<file path="src/rtl/timer_pkg.sv">
// rtl/timer_pkg.sv - shared widths and limits for the countdown timer datapath
package timer_pkg;

  localparam int MS_W  = 10;
  localparam int SEC_W = 6;
  localparam int MIN_W = 6;
  localparam int HR_W  = 5;

  localparam int MS_MAX  = 999;
  localparam int SEC_MAX = 59;
  localparam int MIN_MAX = 59;

  // Number of enabled clocks per 1 ms tick.
  function automatic int ms_divisor(input int clk_freq_hz);
    return clk_freq_hz / 1000;
  endfunction

endpackage

</file>
<file path="src/rtl/timer_countdown_datapath_if.sv">
// rtl/timer_countdown_datapath_if.sv - control/status bundle between timer FSM and datapath
interface timer_countdown_datapath_if;
  import timer_pkg::*;

  logic             i_clk_en;
  logic             i_clr;
  logic             i_ms_up;
  logic             i_ms_down;
  logic             i_sec_up;
  logic             i_sec_down;
  logic             i_min_up;
  logic             i_min_down;
  logic             i_hr_up;
  logic             i_hr_down;
  logic             o_ms_pulse;
  logic             o_ms_borrowdown;
  logic             o_sec_borrowdown;
  logic             o_min_borrowdown;
  logic [MS_W-1:0]  o_ms;
  logic [SEC_W-1:0] o_sec;
  logic [MIN_W-1:0] o_min;
  logic [HR_W-1:0]  o_hr;

  // Control FSM side.
  modport master (
    output i_clk_en, i_clr, i_ms_up, i_ms_down, i_sec_up, i_sec_down,
           i_min_up, i_min_down, i_hr_up, i_hr_down,
    input  o_ms_pulse, o_ms_borrowdown, o_sec_borrowdown, o_min_borrowdown,
           o_ms, o_sec, o_min, o_hr
  );

  // Datapath side.
  modport slave (
    input  i_clk_en, i_clr, i_ms_up, i_ms_down, i_sec_up, i_sec_down,
           i_min_up, i_min_down, i_hr_up, i_hr_down,
    output o_ms_pulse, o_ms_borrowdown, o_sec_borrowdown, o_min_borrowdown,
           o_ms, o_sec, o_min, o_hr
  );

endinterface

</file>
<file path="src/rtl/timer_field_counter.sv">
// rtl/timer_field_counter.sv - wrapping up/down counter for one time field
module timer_field_counter #(
  parameter int W   = 6,
  parameter int MAX = 59
) (
  input  logic         i_clk,
  input  logic         i_rstn,
  input  logic         clr,
  input  logic         en_up,
  input  logic         en_down,
  output logic [W-1:0] value,
  output logic         is_zero
);

  // Step by one with wrap at 0/MAX; clear wins, simultaneous up and down hold.
  always_ff @(posedge i_clk or negedge i_rstn) begin
    if (!i_rstn) begin
      value <= '0;
    end else if (clr) begin
      value <= '0;
    end else if (en_up && !en_down) begin
      value <= (value == W'(MAX)) ? '0 : value + 1'b1;
    end else if (en_down && !en_up) begin
      value <= (value == '0) ? W'(MAX) : value - 1'b1;
    end
  end

  assign is_zero = (value == '0);

endmodule

</file>
<file path="src/rtl/timer_countdown_datapath.sv">
// rtl/timer_countdown_datapath.sv - hr:min:sec:ms counters, 1 ms prescaler and borrow flags
module timer_countdown_datapath
  import timer_pkg::*;
#(
  parameter int CLK_FREQ_HZ = 50_000_000,
  parameter int HR_MAX      = 23
) (
  input logic                          i_clk,
  input logic                          i_rstn,
  timer_countdown_datapath_if.slave    bus
);

  localparam int DIV = ms_divisor(CLK_FREQ_HZ);
  localparam int PW  = $clog2(DIV);
  localparam logic [PW-1:0] TERM = PW'(DIV - 1);

  logic [PW-1:0] presc_cnt;
  logic          tick;
  logic          ms_zero;
  logic          sec_zero;
  logic          min_zero;
  logic          hr_zero;

  // Prescaler: free-runs 0..DIV-1 while enabled, parked at 0 otherwise.
  always_ff @(posedge i_clk or negedge i_rstn) begin
    if (!i_rstn) begin
      presc_cnt <= '0;
    end else if (bus.i_clr || !bus.i_clk_en || tick) begin
      presc_cnt <= '0;
    end else begin
      presc_cnt <= presc_cnt + 1'b1;
    end
  end

  assign tick = bus.i_clk_en && (presc_cnt == TERM);

  timer_field_counter #(.W(MS_W), .MAX(MS_MAX)) u_ms (
    .i_clk   (i_clk),
    .i_rstn  (i_rstn),
    .clr     (bus.i_clr),
    .en_up   (tick && bus.i_ms_up),
    .en_down (tick && bus.i_ms_down),
    .value   (bus.o_ms),
    .is_zero (ms_zero)
  );

  timer_field_counter #(.W(SEC_W), .MAX(SEC_MAX)) u_sec (
    .i_clk   (i_clk),
    .i_rstn  (i_rstn),
    .clr     (bus.i_clr),
    .en_up   (bus.i_sec_up),
    .en_down (bus.i_sec_down),
    .value   (bus.o_sec),
    .is_zero (sec_zero)
  );

  timer_field_counter #(.W(MIN_W), .MAX(MIN_MAX)) u_min (
    .i_clk   (i_clk),
    .i_rstn  (i_rstn),
    .clr     (bus.i_clr),
    .en_up   (bus.i_min_up),
    .en_down (bus.i_min_down),
    .value   (bus.o_min),
    .is_zero (min_zero)
  );

  timer_field_counter #(.W(HR_W), .MAX(HR_MAX)) u_hr (
    .i_clk   (i_clk),
    .i_rstn  (i_rstn),
    .clr     (bus.i_clr),
    .en_up   (bus.i_hr_up),
    .en_down (bus.i_hr_down),
    .value   (bus.o_hr),
    .is_zero (hr_zero)
  );

  // The hr field never borrows; its zero flag is only kept for symmetry.
  logic unused_hr_zero;
  assign unused_hr_zero = hr_zero;

  // Borrow flags are same-cycle so the FSM can ripple ms->sec->min->hr in one clock.
  assign bus.o_ms_pulse       = tick;
  assign bus.o_ms_borrowdown  = tick && bus.i_ms_down && ms_zero;
  assign bus.o_sec_borrowdown = bus.i_sec_down && sec_zero;
  assign bus.o_min_borrowdown = bus.i_min_down && min_zero;

endmodule
</file>
<file path="src/flat_wrapper.sv">
// flat-port wrapper written by rule: the top's interface ports become plain ports
module timer_countdown_datapath_flat import timer_pkg::*;
#(
  parameter int CLK_FREQ_HZ = 50_000_000,
  parameter int HR_MAX      = 23
)
  (i_clk, i_rstn, bus_i_clk_en, bus_i_clr, bus_i_ms_up, bus_i_ms_down, bus_i_sec_up, bus_i_sec_down, bus_i_min_up, bus_i_min_down, bus_i_hr_up, bus_i_hr_down, bus_o_ms_pulse, bus_o_ms_borrowdown, bus_o_sec_borrowdown, bus_o_min_borrowdown, bus_o_ms, bus_o_sec, bus_o_min, bus_o_hr);
  timer_countdown_datapath_if bus_i ();
  input logic i_clk;
  input logic i_rstn;
  input wire logic [$bits(bus_i.i_clk_en)-1:0] bus_i_clk_en;
  input wire logic [$bits(bus_i.i_clr)-1:0] bus_i_clr;
  input wire logic [$bits(bus_i.i_ms_up)-1:0] bus_i_ms_up;
  input wire logic [$bits(bus_i.i_ms_down)-1:0] bus_i_ms_down;
  input wire logic [$bits(bus_i.i_sec_up)-1:0] bus_i_sec_up;
  input wire logic [$bits(bus_i.i_sec_down)-1:0] bus_i_sec_down;
  input wire logic [$bits(bus_i.i_min_up)-1:0] bus_i_min_up;
  input wire logic [$bits(bus_i.i_min_down)-1:0] bus_i_min_down;
  input wire logic [$bits(bus_i.i_hr_up)-1:0] bus_i_hr_up;
  input wire logic [$bits(bus_i.i_hr_down)-1:0] bus_i_hr_down;
  output wire logic [$bits(bus_i.o_ms_pulse)-1:0] bus_o_ms_pulse;
  output wire logic [$bits(bus_i.o_ms_borrowdown)-1:0] bus_o_ms_borrowdown;
  output wire logic [$bits(bus_i.o_sec_borrowdown)-1:0] bus_o_sec_borrowdown;
  output wire logic [$bits(bus_i.o_min_borrowdown)-1:0] bus_o_min_borrowdown;
  output wire logic [$bits(bus_i.o_ms)-1:0] bus_o_ms;
  output wire logic [$bits(bus_i.o_sec)-1:0] bus_o_sec;
  output wire logic [$bits(bus_i.o_min)-1:0] bus_o_min;
  output wire logic [$bits(bus_i.o_hr)-1:0] bus_o_hr;
  assign bus_i.i_clk_en = bus_i_clk_en;
  assign bus_i.i_clr = bus_i_clr;
  assign bus_i.i_ms_up = bus_i_ms_up;
  assign bus_i.i_ms_down = bus_i_ms_down;
  assign bus_i.i_sec_up = bus_i_sec_up;
  assign bus_i.i_sec_down = bus_i_sec_down;
  assign bus_i.i_min_up = bus_i_min_up;
  assign bus_i.i_min_down = bus_i_min_down;
  assign bus_i.i_hr_up = bus_i_hr_up;
  assign bus_i.i_hr_down = bus_i_hr_down;
  assign bus_o_ms_pulse = bus_i.o_ms_pulse;
  assign bus_o_ms_borrowdown = bus_i.o_ms_borrowdown;
  assign bus_o_sec_borrowdown = bus_i.o_sec_borrowdown;
  assign bus_o_min_borrowdown = bus_i.o_min_borrowdown;
  assign bus_o_ms = bus_i.o_ms;
  assign bus_o_sec = bus_i.o_sec;
  assign bus_o_min = bus_i.o_min;
  assign bus_o_hr = bus_i.o_hr;
  timer_countdown_datapath #(.CLK_FREQ_HZ(CLK_FREQ_HZ), .HR_MAX(HR_MAX)) u_core (.i_clk(i_clk), .i_rstn(i_rstn), .bus(bus_i));
endmodule
</file>
<file path="config.mk">
export PLATFORM = asap7
export DESIGN_NAME = timer_countdown_datapath_flat
export DESIGN_NICKNAME = d
export VERILOG_FILES = /design/src/rtl/timer_pkg.sv /design/src/rtl/timer_countdown_datapath_if.sv /design/src/rtl/timer_field_counter.sv /design/src/rtl/timer_countdown_datapath.sv /design/src/flat_wrapper.sv
export SDC_FILE = /design/constraint.sdc
export NUM_CORES = 1
export LEC_CHECK = 0
export BUFFER_PORTS_ARGS = -buffer_cell BUFx4_ASAP7_75t_R
export CAP_MARGIN = 20
export CORE_UTILIZATION = 60
export CORNER = BC
export CTS_CLUSTER_SIZE = 24
export DETAILED_ROUTE_END_ITERATION = 12
export PLACE_DENSITY = 0.83
export RECOVER_POWER = 50
export SETUP_SLACK_MARGIN = 5.0
export SYNTH_ARGS = -nofsm -noshare
export SYNTH_HDL_FRONTEND = slang
export SYNTH_SLANG_ARGS = --single-unit
export TNS_END_PERCENT = 10
</file>
<file path="constraint.sdc">
# times in ps, capacitances in fF
create_clock -name i_clk -period 300 [get_ports i_clk]
set_input_delay 15 -clock i_clk [delete_from_list [all_inputs] [get_ports i_clk]]
set_output_delay 15 -clock i_clk [all_outputs]
set_load 0.5 [all_outputs]
</file>
==> impl_metrics.ini, run 1 <==
[status]
status = complete, no violations

[clocking]
clockRootBuffer = BUFx2
cts_max_level = 2
path_clk_slew_ps = 32
tritoncts = built
clock_latency_ps = 41
clockBufferDepth = 2
cts_setup_buffers = 0
cts_hold_buf = 7
ctsResizeCount = 0
numCtsBuffers = 5
cts.sinks = 43

[power_and_ir_drop]
power_frac_seq = 0.361
power_w = 0.000579
intPower_w = 0.000345
combPwrFrac = 0.456
p_leak_nw = 29.8
ir_drop_mv = 2.79
p_sw_frac = 0.403
powerDensity_mw_per_mm2 = 10200
p_sw_w = 0.000233
clkPwrFrac = 0.182

[yosys]
ys_seq_area_frac = 0.328
synth_xor_area_frac = 0.0483
synth_comb_area_leader = simple AND/OR/NAND/NOR gates
synth-compound-area-share = 0.190
synthArstFlopShare = 1.00
synthCells = 402
syn-mean-instance-area_um2 = 0.124
synth.distinct_cells = 36
yosys.area_share.simple = 0.346
yosys.area_share.adder = 0
yosysWarnings = 1
synth_ff_type = DFFASRHQNx1
synth_area_um2 = 49.8
synth-seq-cells = 43

[setup_path]
crit_fanout = 11
rrSetupSlack_ps = 48
crit_path_start_kind = flip-flop
end_kind = output port
crit_arrival_ps = 255
slowest_stage = DFFASRHQNx1
crit_family = simple AND/OR/NAND/NOR gates
crit_top_cell = AND5x1
critPathMaxStageDelay_ps = 72
cp_cell_sequence = AND5x1 -> AND4x1 -> AND5x1 -> BUFx4
required_ps = 285
worstSetupPathType = reg -> out
crit_buf_inv = 1

[sta]
fin_ws_ps = 29.9
slew_viol_final = 0
slew_headroom = 0.673
tns_ps = 0
tightest_slew_ps = 105
fin_crit_sh = 0.900
fin_skew_ps = 4.14
finalHoldViolations = 0
final.min_clock_period_ps = 270
rsz0062_at_grt = no
max_freq_mhz = 3700
finalSetupViolCount = 0

[grt]
grt_start_max_net_pins = 32
overflow = 0
grt_pass1_wl_um = 1580
grt_usage = 0.0964
grt_pass1_vias = 3480

[floorplan]
coreArea_um2 = 80.8
dieArea_um2 = 123
io_pins = 43
start_util = 0.616
die_x_um = 11.1
dieHeight_um = 11.1
num_rows = 33

[final_layout]
antennaDiodeCount = 0
drive_gt1_frac = 0.286
area_growth_syn_to_layout_pct = 14.5
final_nets = 487
fin_util = 0.705
final_area_um2 = 57.0

[place]
place_ws_ps = 53.5
dpl.hpwl_um = 706
placed_cell_area_um2 = 55.9
gp_congestion = 0.557
port_buffers = 42

[hold_path]
hp-class = in -> reg

[routing]
drt_iter0_drc = 110
vias = 3876
drt-total-wl_um = 964
avgRoutedWirePerCell_um = 1.78
drc_errors = 0
ant_nets = 0
drt_first_pass_iters = 3
viasPerCell = 7.15

[flow_run]
cap_violations = 0
## path summary, 6_finish.rpt
kind | end | cells past startpoint | from
worst max-delay path | bus_o_ms_borrowdown | 4 | u_core.u_ms.value[0]
worst min-delay path | u_core.u_sec.value[5] | 4 | bus_i_sec_up
worst max register to register | u_core.presc_cnt[15] | 6 | u_core.presc_cnt[0]
worst min register to register | u_core.u_min.value[0] | 1 | u_core.u_min.value[0]
max in group asynchronous | u_core.u_ms.value[5] | 5 | i_rstn
min in group asynchronous | u_core.presc_cnt[7] | 4 | i_rstn
## power by group through the flow
| stage | Sequential, W | Clock [W] | Combinational (W) |
|---|---|---|---|
| detailed placement | 0.000213 | 0 | 0.000261 |
| floorplan | 0.000184 | 0 | 0.000234 |
| CTS | 0.000209 | 0.000107 | 0.000264 |
| global route | 0.000211 | 0.000112 | 0.000276 |
| finish | 0.000209 | 0.000106 | 0.000264 |
| global placement | 0.000213 | 0 | 0.000259 |
## logic make-up (layout without fill, tap and decap cells)
| family | after synthesis | in the layout |
|---|---|---|
| simple gates | 180 | 180 |
| flops | 43 | 43 |
| compound gates | 85 | 85 |
| xor+xnor | 15 | 15 |
| buf+inv | 78 | 110 |
| other cells | 1 | 43 |
## layer usage
metal	up-vias	routed length (µm)	global-route usage
M6	0	0	0
M7	-	0	0
M4	22	107	0.0191
M1	1502	-	-
M2	2088	338	0.223
M5	0	23	0.0239
M3	264	496	0.201
## worst reg2reg max path: stages, from the launching register on
cell,delay [ps]
DFFASRHQNx1,65
OR5x1,48
OR5x1,44
OR4x1,36
NOR2x1,11
XNOR2x2,23
AND2x4,13
## sequential cells by signal, indices dropped and copies added (netlist names)
register and flops:
u_core.presc_cnt 16, u_core.u_hr.value 5, u_core.u_min.value 6, u_core.u_ms.value 10, u_core.u_sec.value 6
## cell type report
cell class              instances  area, µm²
multi-input cells             280       29.1
inverters                      50       2.19
clock buffers                   6      0.437
well taps                      66       1.92
tie cells                      43       1.88
repair buffers                 52       5.03
clock inverters                 2      0.146
flip-flops and latches         43       16.3
fillers                       450       23.9
## metrics by stage
stage                     std cells  hold WS (ps)
after global placement          527          31.4
after global routing            542          6.31
after detailed placement        527          31.2
after CTS                       542          6.46
after floorplan                 444         -1.90
final                           542          7.40
## cells in the mapped netlist, types with 2 or more instances
cell         count  area (µm²)
INVx1           50        2.19
DFFASRHQNx1     43        16.3
AND3x1          36        3.15
NAND2x1         28        2.45
AO21x1          26        2.27
BUFx2           26        1.90
AND2x2          23        2.01
OR3x1           22        1.92
NOR2x1          15        1.31
AND4x1          12        1.22
AOI21x1         12        1.40
OA21x2          12        1.22
OA211x2         11        1.28
OAI21x1         11        1.28
XNOR2x2         11        1.76
OR2x2           10       0.875
OR4x1           10        1.02
AND5x1           8       0.933
OR5x1            8       0.933
NAND3x1          5       0.802
XOR2x2           4       0.642
OAI22x1          3       0.437
AO32x1           2       0.233
AOI211x1         2       0.350
## placed cells by master, fill, tap and decap left out
cell type	count
AND2x2	23
AND2x4	1
AND3x1	36
AND4x1	12
AND5x1	8
AND5x2	1
AO21x1	26
AO221x1	1
AO22x1	1
AO31x2	1
AO32x1	2
AOI211x1	2
AOI21x1	12
AOI22x1	1
BUFx2	14
BUFx3	3
BUFx4	41
DFFASRHQNx1	43
INVx1	50
INVx3	2
NAND2x1	28
NAND3x1	5
NOR2x1	15
NOR3x1	1
OA211x2	11
OA21x2	12
OA22x2	1
OA33x2	1
OAI21x1	11
OAI22x1	3
OR2x2	10
OR3x1	22
OR4x1	10
OR5x1	8
TIEHIx1	43
XNOR2x2	11
XOR2x2	4
Note: power is estimated with default switching activity, not from simulation.
==> inputs of run 2 (changes only) <==
- CORE_ASPECT_RATIO: not set -> 0.7
- GPL_ROUTABILITY_DRIVEN: not set -> 0
- PLACE_DENSITY: 0.83 -> not set
- PLACE_DENSITY_LB_ADDON: not set -> 0.25
==> run 2 against run 1 <==
Net effect: clock power up 8%; sequential share of layout area rose by 0.26 points; first-iteration DRC count up 34%; combinational power fell by 3%; wire length fell by 3.7%.
==> impl_metrics.ini, run 2 (synthesis results as in run 1) <==
[status]
status = complete, no violations

[sta]
finalSetupViolCount = 0
tns_ps = 0
slew_headroom = 0.680
tightest_slew_ps = 102
fin_skew_ps = 2.76
fin_ws_ps = 34.0
final.min_clock_period_ps = 266
finalHoldViolations = 0
max_freq_mhz = 3760
slew_viol_final = 0
rsz0062_at_grt = no
fin_crit_sh = 0.887

[final_layout]
fillers = 438
fin_cells = 526
layout_common_cells = INVx1 (50), BUFx4 (46), DFFASRHQNx1 (43), TIEHIx1 (43), AND3x1 (36)
largest-register = u_core.presc_cnt
final_nets = 484
largest_reg_flops = 16
drive_gt1_frac = 0.280
final_common_cell = INVx1
area_growth_syn_to_layout_pct = 13.5
reg.largest.list = u_core.presc_cnt x16, u_core.u_ms.value x10
antennaDiodeCount = 0

[floorplan]
dieArea_um2 = 124
num_rows = 27
dieHeight_um = 9.62
coreArea_um2 = 79.1
die_x_um = 12.9
start_util = 0.629
io_pins = 43

[power_and_ir_drop]
p_sw_frac = 0.386
p_sw_w = 0.000226
ir_drop_mv = 4.70
power_frac_seq = 0.366
powerDensity_mw_per_mm2 = 10400
intPower_w = 0.000359
clkPwrFrac = 0.197
combPwrFrac = 0.437
p_leak_nw = 29.7

[setup_path]
worstSetupPathType = reg -> out
end_kind = output port
crit_fanout = 11
crit_start = u_core.u_ms.value[0]
crit_arrival_ps = 251
rrSetupSlack_ps = 50
required_ps = 285
r2r_end = u_core.presc_cnt[15]
crit_path_start_kind = flip-flop
timing.rr.start = u_core.presc_cnt[0]
critPathCapture = bus_o_ms_borrowdown
rr_worst_depth = 6

[grt]
overflow = 0
grt_pass1_vias = 3498
grt_start_max_net_pins = 30
grt_pass1_wl_um = 1570
grt_usage = 0.0950

[clocking]
cts_max_level = 2
clock_latency_ps = 42
clockBufferDepth = 2
path_clk_slew_ps = 18
clockRootBuffer = BUFx4
ctsResizeCount = 0
tritoncts = built
numCtsBuffers = 5
cts.sinks = 43

[place]
dpl.hpwl_um = 706
place_ws_ps = 53.8
dpl.cell_count = 514
port_buffers = 42

[routing]
drt_first_pass_iters = 4
avgRoutedWirePerCell_um = 1.76
viasPerCell = 7.35
drc_errors = 0
vias = 3868
ant_nets = 0
drt-total-wl_um = 928
drt_iter0_drc = 147

[flow_run]
cap_violations = 0

[hold_path]
hp-class = in -> reg
==> run 2: cell types whose count changed in the layout (fill, tap and decap cells not counted) <==
cell	before	now
BUFx2	14	7
BUFx4	41	46
BUFx3	3	2
INVx3	2	1
==> run 2: final cells by class <==
cell class	instances	area, µm²	share of cell area
clock inverter	1	0.0729	0.00129
tap	54	1.57	0.0279
tie	43	1.88	0.0333
inverter	50	2.19	0.0387
multi-input combinational	280	29.1	0.515
sequential	43	16.3	0.289
timing repair buffer	49	4.80	0.0849
clock buffer	6	0.583	0.0103
==> run 2: worst min-delay path by stage <==
stage            startpoint                     to  slack [ps]  cells after the start
2_1_floorplan        i_rstn    u_core.presc_cnt[0]          -2                      0
3_3_place_gp         i_rstn   u_core.presc_cnt[13]          31                      1
3_5_place_dp         i_rstn   u_core.presc_cnt[12]          31                      1
4_1_cts           bus_i_clr  u_core.u_sec.value[5]        0.05                      3
5_1_grt        bus_i_sec_up  u_core.u_sec.value[5]           9                      4
6_report       bus_i_sec_up  u_core.u_sec.value[5]           9                      4
==> run 2: timing repair <==
action,4_1_cts,5_1_grt
setup buffers,0,0
hold buffers,4,1
endpoints found under the hold margin,48,2
==> run 2: critical path: stages, from the launching register on <==
cell and delay [ps]:
DFFASRHQNx1 68, AND5x1 49, AND4x1 40, AND5x1 32, BUFx4 18
==> run 2: per-stage QoR <==
step / utilization / area (µm²) / hold WS [ps] / total power, W
2_1_floorplan: - / 51.6 / -1.90 / 0.000418
3_3_place_gp: 0.701 / 55.5 / 31.3 / 0.000469
3_5_place_dp: 0.701 / 55.5 / 30.5 / 0.000472
4_1_cts: 0.713 / 56.4 / 0.0544 / 0.000586
5_1_grt: 0.714 / 56.5 / 9.31 / 0.000606
6_report: 0.714 / 56.5 / 8.93 / 0.000585
==> run 2: metal layers <==
| layer | GRT usage | wire length [µm] | up-vias |
|---|---|---|---|
| M1 | - | - | 1495 |
| M7 | 0 | 0 | - |
| M3 | 0.183 | 429 | 263 |
| M5 | 0.0199 | 21 | 0 |
| M2 | 0.235 | 367 | 2084 |
| M6 | 0 | 0 | 0 |
| M4 | 0.0237 | 110 | 26 |
==> run 2: power groups by stage <==
stage                     combinational (W)  sequential (W)  clock [W]
after detailed placement           0.000254        0.000218          0
after CTS                          0.000256        0.000214   0.000116
final                              0.000256        0.000214   0.000115
after global routing               0.000268        0.000216   0.000123
after global placement             0.000252        0.000217          0
after floorplan                    0.000234        0.000184          0
